[src/rtl/cpu_pkg.sv]
// +--------------------------------------------------------------------------+
// | Module      : cpu_pkg                                                    |
// | Description : Shared CPU types and helpers for the fetch front end.      |
// | Revision    : 1.0                                                        |
// +--------------------------------------------------------------------------+
`default_nettype none

package cpu_pkg;

    localparam int XLEN_DEFAULT    = 32;
    localparam int PC_BITS_DEFAULT = 5;

    typedef struct packed {
        logic [XLEN_DEFAULT-1:0]    inst;
        logic [PC_BITS_DEFAULT-1:0] pc;
    } fetch_entry_t;

    // Pointer width for a DEPTH-entry ring; never narrower than one bit.
    function automatic int ptr_width(input int depth);
        return (depth > 1) ? $clog2(depth) : 1;
    endfunction

endpackage

`default_nettype wire

[src/rtl/fetch_fifo.sv]
// +--------------------------------------------------------------------------+
// | Module      : fetch_fifo                                                 |
// | Description : DEPTH-entry ring buffer of fetch entries with flush.       |
// | Revision    : 1.0                                                        |
// +--------------------------------------------------------------------------+
`default_nettype none

module fetch_fifo
    import cpu_pkg::*;
#(
    parameter type ENTRY_T = fetch_entry_t,
    parameter int  DEPTH   = 4
) (
    input  logic                       clk,
    input  logic                       rst,
    input  logic                       flush_i,
    input  logic                       push_i,
    input  ENTRY_T                     push_data_i,
    input  logic                       pop_i,
    output ENTRY_T                     head_o,
    output logic [$clog2(DEPTH+1)-1:0] count_o
);

    localparam int PW = ptr_width(DEPTH);
    localparam int CW = $clog2(DEPTH+1);

    ENTRY_T        mem_q [DEPTH];
    logic [PW-1:0] rd_ptr_q, rd_ptr_d;
    logic [PW-1:0] wr_ptr_q, wr_ptr_d;
    logic [CW-1:0] count_q, count_d;

    // Flush wins over push/pop; pointers wrap naturally for power-of-two DEPTH.
    always_comb begin
        rd_ptr_d = rd_ptr_q;
        wr_ptr_d = wr_ptr_q;
        count_d  = count_q;
        if (flush_i) begin
            rd_ptr_d = '0;
            wr_ptr_d = '0;
            count_d  = '0;
        end else begin
            if (push_i) begin
                wr_ptr_d = wr_ptr_q + PW'(1);
            end
            if (pop_i) begin
                rd_ptr_d = rd_ptr_q + PW'(1);
            end
            case ({push_i, pop_i})
                2'b10:   count_d = count_q + CW'(1);
                2'b01:   count_d = count_q - CW'(1);
                default: count_d = count_q;
            endcase
        end
    end

    always_ff @(posedge clk or negedge rst) begin
        if (!rst) begin
            rd_ptr_q <= '0;
            wr_ptr_q <= '0;
            count_q  <= '0;
        end else begin
            rd_ptr_q <= rd_ptr_d;
            wr_ptr_q <= wr_ptr_d;
            count_q  <= count_d;
        end
    end

    always_ff @(posedge clk) begin
        if (push_i && !flush_i) begin
            mem_q[wr_ptr_q] <= push_data_i;
        end
    end

    assign head_o  = mem_q[rd_ptr_q];
    assign count_o = count_q;

endmodule

`default_nettype wire

[src/rtl/fetch_unit.sv]
// +--------------------------------------------------------------------------+
// | Module      : fetch_unit                                                 |
// | Description : PC generator, synchronous imem request port and prefetch   |
// |               queue with redirect flush. FETCH_STATS_EN adds counters.   |
// | Revision    : 1.0                                                        |
// +--------------------------------------------------------------------------+
`default_nettype none

module fetch_unit
    import cpu_pkg::*;
#(
    parameter int                 XLEN     = XLEN_DEFAULT,
    parameter int                 PC_BITS  = PC_BITS_DEFAULT,
    parameter logic [PC_BITS-1:0] RESET_PC = '0,
    parameter int                 DEPTH    = 4
) (
    input  logic                       clk,
    input  logic                       rst,
    output logic                       imem_req,
    output logic [PC_BITS-1:0]         imem_addr,
    input  logic [XLEN-1:0]            imem_rdata,
    input  logic                       redirect,
    input  logic [PC_BITS-1:0]         redirect_pc,
    input  logic                       D_ready,
    output logic                       D_valid,
    output logic [XLEN-1:0]            D_inst,
    output logic [PC_BITS-1:0]         D_pc,
    output logic [$clog2(DEPTH+1)-1:0] fq_count
`ifdef FETCH_STATS_EN
    ,
    output logic [15:0]                stat_fetched,
    output logic [15:0]                stat_flushed
`endif
);

    localparam int CW = $clog2(DEPTH+1);

    typedef struct packed {
        logic [XLEN-1:0]    inst;
        logic [PC_BITS-1:0] pc;
    } entry_t;

    logic [PC_BITS-1:0] pc_q;
    logic [PC_BITS-1:0] inflight_pc_q;
    logic               inflight_q;

    logic               w_pop;
    logic               w_push;
    logic               w_issue;
    logic [CW:0]        w_credit;
    logic [CW-1:0]      w_count;
    entry_t             w_push_data;
    entry_t             w_head;

    assign w_pop  = D_valid && D_ready && !redirect;
    assign w_push = inflight_q && !redirect;

    // Slots committed after this cycle: queued entries minus the pop plus the
    // outstanding response. Including the pop lets issue resume as D_ready rises.
    assign w_credit = {1'b0, w_count} - (CW+1)'(w_pop) + (CW+1)'(inflight_q);
    assign w_issue  = rst && !redirect && (w_credit < (CW+1)'(DEPTH));

    assign w_push_data.inst = imem_rdata;
    assign w_push_data.pc   = inflight_pc_q;

    always_ff @(posedge clk or negedge rst) begin
        if (!rst) begin
            pc_q          <= RESET_PC;
            inflight_q    <= 1'b0;
            inflight_pc_q <= RESET_PC;
        end else if (redirect) begin
            pc_q       <= redirect_pc;
            inflight_q <= 1'b0;
        end else if (w_issue) begin
            pc_q          <= pc_q + PC_BITS'(1);
            inflight_q    <= 1'b1;
            inflight_pc_q <= pc_q;
        end else begin
            inflight_q <= 1'b0;
        end
    end

    fetch_fifo #(
        .ENTRY_T (entry_t),
        .DEPTH   (DEPTH)
    ) u_fifo (
        .clk         (clk),
        .rst         (rst),
        .flush_i     (redirect),
        .push_i      (w_push),
        .push_data_i (w_push_data),
        .pop_i       (w_pop),
        .head_o      (w_head),
        .count_o     (w_count)
    );

    assign imem_req  = w_issue;
    assign imem_addr = pc_q;
    assign D_valid   = (w_count != '0);
    assign D_inst    = w_head.inst;
    assign D_pc      = w_head.pc;
    assign fq_count  = w_count;

`ifdef FETCH_STATS_EN
    logic [15:0] fetched_q;
    logic [15:0] flushed_q;
    logic [16:0] w_flush_sum;

    // A redirect discards every queued entry plus any outstanding response.
    assign w_flush_sum = 17'(flushed_q) + 17'(w_count) + 17'(inflight_q);

    always_ff @(posedge clk or negedge rst) begin
        if (!rst) begin
            fetched_q <= '0;
            flushed_q <= '0;
        end else begin
            if (w_pop && (fetched_q != 16'hFFFF)) begin
                fetched_q <= fetched_q + 16'd1;
            end
            if (redirect) begin
                flushed_q <= w_flush_sum[16] ? 16'hFFFF : w_flush_sum[15:0];
            end
        end
    end

    assign stat_fetched = fetched_q;
    assign stat_flushed = flushed_q;
`endif

endmodule

`default_nettype wire

[config.mk]
export PLATFORM = ihp-sg13g2
export DESIGN_NAME = fetch_unit
export DESIGN_NICKNAME = d
export VERILOG_FILES = /design/src/rtl/cpu_pkg.sv /design/src/rtl/fetch_fifo.sv /design/src/rtl/fetch_unit.sv
export SDC_FILE = /design/constraint.sdc
export NUM_CORES = 1
export LEC_CHECK = 0
export BUFFER_PORTS_ARGS = -buffer_cell sg13g2_buf_2
export CAP_MARGIN = 20
export CORE_ASPECT_RATIO = 1.2
export CORE_UTILIZATION = 25
export CTS_BUF_LIST = sg13g2_buf_8
export DETAILED_ROUTE_END_ITERATION = 6
export HOLD_SLACK_MARGIN = 0.08
export PLACE_DENSITY = 0.5
export REMOVE_ABC_BUFFERS = 1
export SYNTH_ARGS = -nofsm -noshare
export SYNTH_HDL_FRONTEND = slang
export SYNTH_SLANG_ARGS = --single-unit
[constraint.sdc]
create_clock -name clk -period 1.1 [get_ports clk]
set_input_delay 0 -clock clk [delete_from_list [all_inputs] [get_ports clk]]
set_output_delay 0 -clock clk [all_outputs]
set_load 0.02 [all_outputs]
==> results by group, run 1 <==
Drt
  • Antenna Violating Nets Remaining: 0
  • Total Metal4 wirelength after detailed routing: 24 um
  • Drc violations: 0
  • Vias per std cell: 5.36
  • Highest routing layer actually used: Metal4
  • Detailed-routed wire length on Metal3: 12.0 mm
  • Via count: 4426
  • First-pass DRT Iterations: 4
  • Per-cell routed wire length: 29.4 um
  • Detailed Route WL: 24.3 mm
  • Initial drt markers: 109
  • Routed length on Metal2: 12.3 mm

Power
  • Part of the power in registers: 56.2%
  • Total chip power: 17800 uW
  • Sw frac: 18.3%
  • Cell Int Power: 14500 uW
  • Clk pwr share: 28.8%
  • Max rail drop VDD: 11.8 mV
  • Total power density per cell area: 991 nW/um^2
  • Switching power total: 3260 uW
  • Total leakage power: 2.31 uW
  • Combinational Power Share: 14.9%

Floorplanning
  • Number of tap instances: 0
  • Overall die width: 247 um
  • I/O pin count: 88
  • Core Region: 52800 sq um
  • Count of standard-cell rows: 66
  • Die outline area: 71600 sq um
  • Initial standard-cell utilization of the core: 25.6%
  • Die Height: 290 um

STA
  • Top achievable clock speed: 912 MHz
  • Final setup slack of the worst path: 0.00356 ns
  • Final Hold Violating Endpoints: 0
  • RSZ-0062 raised after global routing: true
  • Relative slew slack: 90.5%
  • Finish-stage setup viols: 0
  • Setup_tns: 0 ns
  • Time the final worst path needs with I/O delays and setup: 1.10 ns
  • Pins over their fanout limit: 1
  • Worst Max-Slew Pin Slew: 0.239 ns
  • Setup Skew: 0.00595 ns
  • Final number of max-transition violations: 0
  • Post-route clock period utilization: 99.7%

Placement
  • PortBufs: 87
  • Hpwl dp: 17.3 mm
  • GPL Wtd Cong: 0.484
  • Worst slack, placed: -0.00995 ns
  • Placement Cell Area: 15700 sq um

Min path
  • Worst min-delay path category: in -> reg
  • Worst Min Path Start: D_ready

Clock network
  • Number of CTS-inserted buffers: 49
  • H-tree levels: 5
  • # clock sinks: 166
  • Clock-pin slew of the registers on the worst-case setup and hold paths: 0.03 ns
  • Master cell of the clock root buffer: sg13g2_buf_8
  • Deepest clock path buffer count: 3
  • Insertion delay to the later sink of the worst-skew pair: 0.31 ns
  • TritonCTS clock tree: built

Yosys
  • Yosys warning count: 1
  • Number of synthesized register bits: 166
  • Gate count after technology mapping: 460
  • Library cells used by synthesis: 29
  • Synth Area per Inst: 29.4 sq um
  • Cell area after synthesis: 13500 sq um
  • Sequential element share of the synthesized area: 60.2%

Finish
  • Final cell area excluding filler cells: 18000 sq um
  • Fill cells: 3308
  • Count of inserted antenna diode cells: 0
  • Top library cells by usage in the layout, fill and taps aside: 163 x sg13g2_dfrbpq_1, 154 x sg13g2_mux2_1, 148 x sg13g2_tiehi
  • Fraction of layout instances using a drive strength above 1: 22.8%
  • Signed area change from the synthesized netlist to the final layout: 33.0%
  • Utilization after layout: 34.0%
  • Total Nets Final: 862
  • Commonest non-fill, non-tap cell in the layout: sg13g2_dfrbpq_1

Global route
  • Vias in the first global route: 5091
  • Remaining Overflow, GRT: 0
  • Wire length of the first global-routing pass: 36.8 mm
  • Largest net degree at the start of global routing: 17
  • Initial antenna violation count: 0
  • Overall fraction of global-route tracks in use: 4.61%

Run status
  • Failing checks: max-fanout violations
  • Status: finished, violations left

Job
  • Number of max-capacitance violations reported: 0

Worst setup path
  • Crit path capture type: flip-flop
  • Required time of the critical path: 1.29 ns
  • CP Max Fanout: 6
  • Arrival @ worst endpoint: 1.28 ns
  • Beginning of the worst register-to-register path: u_fifo.count_o[0]
  • Crit start category: flip-flop
  • Start point of the critical path: u_fifo.count_o[0]
  • Worst Path Class, Setup: reg -> reg
## state kept, by name, indices dropped and copies added (netlist names)
register         flops
u_fifo.rd_ptr_q      2
inflight_pc_q        5
imem_addr            5
inflight_q           1
u_fifo.wr_ptr_q      2
u_fifo.mem_q       148
u_fifo.count_o       3
## through the flow
step,std cells,hold WS (ns)
after floorplan,577,0.0527
after global placement,722,0.196
after detailed placement,722,0.192
after CTS,821,0.177
after global routing,825,0.206
final,825,0.215
## Yosys cell counts, drive strengths merged
master,n,area (sq um)
a22oi,1,10.8
tiehi,1,7.26
mux4,37,1410
a21oi,2,18.1
nand2b,3,27.2
mux2,154,2790
nor2,9,72.6
or3,1,12.7
nor4,1,10.9
nor3,3,27.2
dfrbpq,166,8130
o21ai,3,27.2
or4,4,59.9
xnor2,5,72.6
a21o,1,14.5
nand2,12,87.1
xor2,2,29.0
buf,30,470
inv,5,27.2
nand4,6,65.3
nand3,6,54.4
and2,2,18.1
nand3b,1,12.7
nor2b,5,45.4
## per-layer routing
metal	vias to the layer above	global-route usage (%)
Metal5	-	0
Metal3	6	8.32
Metal4	0	0
Metal1	2463	-
Metal2	1957	10.3
## power groups by stage
stage,Sequential [uW],Combinational (uW),Clock [uW]
6_report,10000,2660,5130
5_1_grt,10100,2880,5550
4_1_cts,10000,2550,5250
3_5_place_dp,10100,2380,0
3_3_place_gp,10100,2370,0
2_1_floorplan,10000,1610,0
## worst max-delay path, stage by stage, from the launching register on
cell and delay, ns:
sg13g2_dfrbpq_2 0.19, sg13g2_nor2_2 0.08, sg13g2_a21o_2 0.12, sg13g2_nand4_1 0.14, sg13g2_nor2_2 0.08, sg13g2_buf_1 0.17, sg13g2_mux2_1 0.19
## worst paths after layout
| path | depth (start not counted) | slack, ns | endpoint |
|---|---|---|---|
| max | 6 | 0.004 | inflight_pc_q[2] |
| min | 5 | 0.21 | inflight_q |
| max reg2reg | 6 | 0.004 | inflight_pc_q[2] |
| min reg2reg | 1 | 0.31 | u_fifo.mem_q[2][34] |
| max in group asynchronous | 4 | 0.24 | u_fifo.wr_ptr_q[1] |
| min in group asynchronous | 2 | 0.30 | imem_addr[4] |
## kinds of logic after synthesis
kind of cell / share of synthesized area, %
mux: 31.1
xor+xnor: 0.752
buf+inv: 3.68
simple gates: 3.65
flops: 60.2
other cells: 0.0537
compound gates: 0.524
## area by class of cell
class	instances	area, sq um	area share (%)
clock buffers	49	1160	6.43
clock inverters	6	32.7	0.182
flip-flops and latches	166	8140	45.3
repair buffers	193	2660	14.8
tie cells	148	1070	5.98
multi-input cells	258	4880	27.2
inverters	5	27.2	0.151
## timing repair
item	CTS	global route
setup endpoints to repair	47	78
setup buffers	4	5
gates resized for setup	14	27
pin swaps	3	5
hold buffers	40	0
endpoints found under the hold margin	143	0
Note: power is estimated with default switching activity, not from simulation.
==> inputs of run 2 (changes only) <==
Settings changed: CELL_PAD_IN_SITES_DETAIL_PLACEMENT from default to 2, CELL_PAD_IN_SITES_GLOBAL_PLACEMENT from default to 2, PLACE_DENSITY 0.5 to 0.59.
==> run 2 against run 1 <==
The flow finishes with violations (max-fanout violations, negative setup slack). Final area is 0.74% lower. Setup slack worse by 0.045 ns. Utilization shrank 0.25 points. Via count rose by 3.5%. Critical endpoint is now imem_req. Largest cell class unchanged.
==> results by group, run 2 (same netlist as run 1, synthesis figures left out) <==
Placement
  • Placed insts: 726 (+0.55%)
  • PortBufs: 87 (unchanged)
  • GPL Wtd Cong: 0.501 (+3.3%)
  • Hpwl dp: 19.7 mm (+14%)
  • Worst slack, placed: -0.0162 ns (-0.00621 ns)

Drt
  • Drc violations: 0 (unchanged)
  • Per-cell routed wire length: 32.5 um (+11%)
  • Vias per std cell: 5.51 (+2.7%)
  • Via count: 4580 (+3.5%)
  • Detailed Route WL: 27.0 mm (+11%)
  • First-pass DRT Iterations: 4 (unchanged)
  • Antenna Violating Nets Remaining: 0 (unchanged)
  • Initial drt markers: 151 (+39%)

Job
  • Number of max-capacitance violations reported: 0 (unchanged)

Global route
  • Vias in the first global route: 5517 (+8.4%)
  • Remaining Overflow, GRT: 0 (unchanged)
  • Overall fraction of global-route tracks in use: 5.13% (+0.52 points)
  • Largest net degree at the start of global routing: 17 (unchanged)
  • Wire length of the first global-routing pass: 41.5 mm (+13%)
  • Initial antenna violation count: 0 (unchanged)

STA
  • Post-route clock period utilization: 104% (+4.1 points)
  • Final Hold Violating Endpoints: 0 (unchanged)
  • Top achievable clock speed: 876 MHz (-4.0%)
  • Setup Skew: 0.00680 ns (+0.000850 ns)
  • Pins over their fanout limit: 1 (unchanged)
  • Relative slew slack: 91.5% (+1.1 points)
  • Worst Max-Slew Pin Slew: 0.213 ns (-0.0267 ns)
  • Final setup slack of the worst path: -0.0417 ns (-0.0452 ns)
  • Final number of max-transition violations: 0 (unchanged)
  • RSZ-0062 raised after global routing: true
  • Finish-stage setup viols: 12 (+12)
  • Time the final worst path needs with I/O delays and setup: 1.14 ns (+0.0452 ns)

Finish
  • Fraction of layout instances using a drive strength above 1: 23.1% (+0.32 points)
  • Count of inserted antenna diode cells: 0 (unchanged)
  • Max reg flops: 148 (unchanged)
  • Signed area change from the synthesized netlist to the final layout: 32.1%
  • Commonest non-fill, non-tap cell in the layout: sg13g2_dfrbpq_1
  • Utilization after layout: 33.8% (-0.25 points)
  • Total Nets Final: 868 (+0.70%)
  • Non-filler instance count after layout: 831 (+0.73%)
  • Fill cells: 3432 (+3.7%)
  • Register name with the most flops: u_fifo.mem_q
  • Top library cells by usage in the layout, fill and taps aside: 161 x sg13g2_dfrbpq_1, 154 x sg13g2_mux2_1, 148 x sg13g2_tiehi

Clock network
  • H-tree levels: 5 (unchanged)
  • Number of CTS-inserted buffers: 49 (unchanged)
  • Insertion delay to the later sink of the worst-skew pair: 0.31 ns (about the same)
  • Master cell of the clock root buffer: sg13g2_buf_8
  • Clock-pin slew of the registers on the worst-case setup and hold paths: 0.03 ns (about the same)
  • # clock sinks: 166 (unchanged)
  • Deepest clock path buffer count: 3 (unchanged)
  • TritonCTS clock tree: built

Power
  • Total chip power: 17800 uW (-0.26%)
  • Combinational Power Share: 14.6% (-0.3 points)
  • Total power density per cell area: 996 nW/um^2 (+0.48%)
  • Cell Int Power: 14400 uW (-0.86%)
  • Part of the power in registers: 56.5% (+0.3 points)
  • Sw frac: 18.8% (+0.50 points)
  • Clk pwr share: 28.9% (about the same)
  • Total leakage power: 2.30 uW (-0.62%)
  • Switching power total: 3340 uW (+2.4%)
  • Max rail drop VDD: 8.89 mV (-24%)

Worst setup path
  • Crit path capture type: output pin
  • Required time of the critical path: 1.10 ns (-0.19 ns)
  • CP Max Fanout: 3 (-3)
  • Worst Path Class, Setup: reg -> out
  • Crit start category: flip-flop
  • Arrival @ worst endpoint: 1.14 ns (-0.14 ns)

Floorplanning
  • Die Height: 290 um (unchanged)
  • Count of standard-cell rows: 66 (unchanged)
  • Number of tap instances: 0 (unchanged)
  • Die outline area: 71600 sq um (unchanged)
  • Initial standard-cell utilization of the core: 25.6% (unchanged)
  • Overall die width: 247 um (unchanged)
  • I/O pin count: 88 (unchanged)
  • Core Region: 52800 sq um (unchanged)

Run status
  • Failing checks: max-fanout violations, negative setup slack
  • Status: finished, violations left

Min path
  • Worst min-delay path category: in -> reg
-- run 2: cell types whose count changed in the layout (fill, tap and decap cells not counted), sizes merged --
cell,before,now
buf,202,207
dlygate4sd3,40,41
-- run 2: layer usage --
layer   wire length, um  share of wire, %  track usage, %
Metal5                0                 0               0
Metal4               90              0.33               0
Metal3            12100                45            8.44
Metal2            14900                55            12.5
-- run 2: layout make-up --
class | instances | area [sq um] | share of cell area [%]
timing repair buffer | 199 | 2510 | 14.1
clock buffer | 49 | 1160 | 6.48
tie | 148 | 1070 | 6.02
inverter | 5 | 27.2 | 0.153
clock inverter | 6 | 32.7 | 0.183
multi-input combinational | 258 | 4890 | 27.4
sequential | 166 | 8140 | 45.6
-- run 2: worst max-delay path, cell delays in order, from the launching register on --
cell and delay [ns]:
sg13g2_dfrbpq_1 0.18, sg13g2_nor2_2 0.08, sg13g2_buf_1 0.08, sg13g2_nand4_1 0.15
sg13g2_nand4_1 0.13, sg13g2_nor2_2 0.05, sg13g2_buf_2 0.08, sg13g2_buf_8 0.08
-- run 2: repair_timing --
action,CTS,global route
pin swaps,3,7
hold endpoints to repair,149,0
setup endpoints to repair,77,128
hold buffers,41,0
setup buffers,5,6
gates resized for setup,23,8
-- run 2: worst paths after layout --
check,start,endpoint,slack [ns],cells after the start
setup / recovery,u_fifo.count_o[1],imem_req,-0.04,7
hold / removal,redirect,u_fifo.wr_ptr_q[1],0.24,3
setup reg to reg,u_fifo.count_o[1],inflight_pc_q[0],-0.04,7
hold reg to reg,u_fifo.mem_q[0][28],u_fifo.mem_q[0][28],0.32,1
max in group asynchronous,rst,inflight_pc_q[0],0.56,3
min in group asynchronous,rst,imem_addr[4],0.44,3
-- run 2: metrics by stage --
step | area, sq um | hold slack [ns] | setup TNS, ns
5_1_grt | 17800 | 0.216 | -2.97
4_1_cts | 17800 | 0.224 | -0.988
3_3_place_gp | 15700 | 0.191 | 0
3_5_place_dp | 15700 | 0.196 | -0.0924
2_1_floorplan | 14100 | 0.0527 | -198.93
6_report | 17800 | 0.242 | -0.219
-- run 2: power by group through the flow --
stage / combinational, uW / sequential (uW) / clock, uW
after floorplan: 1610 / 10000 / 0
after global placement: 2420 / 10100 / 0
after detailed placement: 2450 / 10100 / 0
after CTS: 2640 / 10100 / 5240
after global routing: 2820 / 10100 / 5530
final: 2590 / 10000 / 5130
==> inputs of run 3 (changes only) <==
Settings changed: CORE_MARGIN from default to 24, CORE_UTILIZATION 25 to 29, PLACE_DENSITY 0.59 to 0.66.
==> run 3 against run 2 <==
The run still ends with max-fanout violations, negative setup slack unresolved. Clock power is 0.8% lower. Fmax is 3.1% lower. Sequential power barely moved. Combinational power is 12% higher. Setup slack got worse by 0.036 ns. Critical path type is now reg -> reg. Critical endpoint is now imem_addr[0].
==> results by group, run 3 (same netlist as run 1, synthesis figures left out) <==
Drt
  • Total Metal4 wirelength after detailed routing: 114 um (+27%)
  • Via count: 4613 (+0.72%)
  • Detailed Route WL: 27.7 mm (+2.4%)
  • Vias per std cell: 5.55 (+0.72%)
  • Detailed-routed wire length on Metal3: 12.2 mm (+0.94%)
  • Per-cell routed wire length: 33.3 um (+2.4%)
  • First-pass DRT Iterations: 4 (unchanged)
  • Antenna Violating Nets Remaining: 0 (unchanged)
  • Initial drt markers: 120 (-21%)
  • Routed length on Metal2: 15.4 mm (+3.4%)
  • Drc violations: 0 (unchanged)

Min path
  • Worst Min Path Start: redirect_pc[0]
  • Worst min-delay path category: in -> reg

Global route
  • Vias in the first global route: 5627 (+2.0%)
  • Overall fraction of global-route tracks in use: 5.30% (+0.17 points)
  • Wire length of the first global-routing pass: 42.1 mm (+1.5%)
  • Largest net degree at the start of global routing: 17 (unchanged)
  • Initial antenna violation count: 0 (unchanged)
  • Remaining Overflow, GRT: 0 (unchanged)

Placement
  • GPL Wtd Cong: 0.497 (-0.68%)
  • PortBufs: 87 (unchanged)
  • Hpwl dp: 20.2 mm (+2.3%)

Floorplanning
  • Overall die width: 245 um (-0.88%)
  • Core Region: 45400 sq um (-14%)
  • Number of tap instances: 0 (unchanged)
  • Die outline area: 69700 sq um (-2.7%)
  • Count of standard-cell rows: 61 (-7.6%)
  • Initial standard-cell utilization of the core: 29.8% (+4.2 points)
  • I/O pin count: 88 (unchanged)
  • Die Height: 284 um (-1.8%)

Worst setup path
  • Start point of the critical path: u_fifo.count_o[0]
  • Largest stage delay on the critical path: 0.18 ns (about the same)
  • Arrival @ worst endpoint: 1.37 ns (+0.23 ns)
  • Crit path capture type: flip-flop
  • Beginning of the worst register-to-register path: u_fifo.count_o[0]
  • Crit start category: flip-flop
  • Worst Path Class, Setup: reg -> reg
  • Critical-path cell with the highest stage delay: sg13g2_dfrbpq_1
  • Required time of the critical path: 1.29 ns (+0.19 ns)
  • CP Max Fanout: 5 (+2)
  • Crit-path cells: nor2_2 -> buf_1 -> nand4_1 -> nand4_1 -> buf_1 -> buf_8 -> buf_8 -> xnor2_1 -> mux2_1

STA
  • Pins over their fanout limit: 1 (unchanged)
  • Worst Max-Slew Pin Slew: 0.216 ns (+0.00326 ns)
  • Final number of max-transition violations: 0 (unchanged)
  • Top achievable clock speed: 849 MHz (-3.1%)
  • Setup Skew: 0.00995 ns (+0.00315 ns)
  • Post-route clock period utilization: 107% (+3.3 points)
  • Final setup slack of the worst path: -0.0781 ns (-0.0365 ns)
  • Hold_ws: 0.244 ns (+0.00210 ns)
  • Finish-stage setup viols: 9 (-3)
  • Time the final worst path needs with I/O delays and setup: 1.18 ns (+0.0365 ns)
  • Relative slew slack: 91.4% (-0.13 points)
  • RSZ-0062 raised after global routing: true
  • Final Hold Violating Endpoints: 0 (unchanged)

Finish
  • Signed area change from the synthesized netlist to the final layout: 35.8%
  • Register name with the most flops: u_fifo.mem_q
  • Utilization after layout: 40.4% (+6.6 points)
  • Count of inserted antenna diode cells: 0 (unchanged)
  • Max reg flops: 148 (unchanged)
  • Fraction of layout instances using a drive strength above 1: 23.7% (+0.60 points)
  • Total Nets Final: 868 (unchanged)
  • Commonest non-fill, non-tap cell in the layout: sg13g2_dfrbpq_1
  • Top library cells by usage in the layout, fill and taps aside: 162 x sg13g2_dfrbpq_1, 154 x sg13g2_mux2_1, 148 x sg13g2_tiehi

Clock network
  • Clock-pin slew of the registers on the worst-case setup and hold paths: 0.03 ns (about the same)
  • # clock sinks: 166 (unchanged)
  • Insertion delay to the later sink of the worst-skew pair: 0.31 ns (about the same)
  • TritonCTS clock tree: built
  • Master cell of the clock root buffer: sg13g2_buf_8
  • Deepest clock path buffer count: 3 (unchanged)
  • Number of CTS-inserted buffers: 49 (unchanged)
  • H-tree levels: 5 (unchanged)

Power
  • Total leakage power: 1.83 uW (-20%)
  • Total power density per cell area: 983 nW/um^2 (-1.3%)
  • Max rail drop VDD: 25.3 mV (+180%)

Run status
  • Status: finished, violations left
  • Failing checks: max-fanout violations, negative setup slack

Job
  • Number of max-capacitance violations reported: 0 (unchanged)
run 3: report_power, final:
part	total [uW]	switching [uW]	internal, uW
registers	10000	420	9630
logic	2890	1100	1790
clock network	5090	1820	3270
run 3: critical path, delay by kind of cell (launching register included):
family | cells | cell delay, ns
buf+inv | 4 | 0.35
simple gates | 3 | 0.35
flops | 1 | 0.18
mux | 1 | 0.10
xor+xnor | 1 | 0.08
run 3: per-layer routing:
layer / vias to the layer above / global-route usage (%) / share of wire [%]
Metal5: - / 0 / 0
Metal4: 0 / 0.0370 / 0.41
Metal3: 17 / 8.65 / 44
Metal2: 2132 / 13.0 / 56
Metal1: 2464 / - / -
run 3: what timing repair did:
item                                    CTS  global route
endpoints found under the setup margin   51           105
resized for setup                        35            32
cloned                                    0             0
pin swaps                                 5            11
setup buffers                             8            12
hold buffers                             41             1
hold endpoints to repair                144             4
run 3: per-stage QoR:
stage / setup TNS, ns / setup WS (ns) / cell area, sq um / std cells / total power [uW]
floorplan: -198.93 / -1.48 / 14100 / 577 / 11600
global placement: 0 / 0.000349 / 15600 / 715 / 12400
detailed placement: -0.294 / -0.0612 / 15600 / 715 / 12600
CTS: -0.315 / -0.0536 / 17900 / 819 / 18000
global route: -3.91 / -0.176 / 18300 / 831 / 18800
finish: -0.291 / -0.0781 / 18300 / 831 / 18000
run 3: area by class of cell:
class	count	area, sq um
fillers	2781	27000
flip-flops and latches	166	8140
multi-input cells	258	4900
repair buffers	199	3020
clock buffers	49	1160
tie cells	148	1070
clock inverters	6	32.7
inverters	5	27.2
run 3: worst paths after layout:
kind	endpoint	slack, ns	depth (start not counted)
min in group asynchronous	u_fifo.count_o[1]	0.29	2
max	imem_addr[0]	-0.08	9
min reg2reg	u_fifo.mem_q[2][14]	0.31	1
min	imem_addr[0]	0.24	3
max reg2reg	imem_addr[0]	-0.08	9
max in group asynchronous	inflight_pc_q[1]	0.52	3
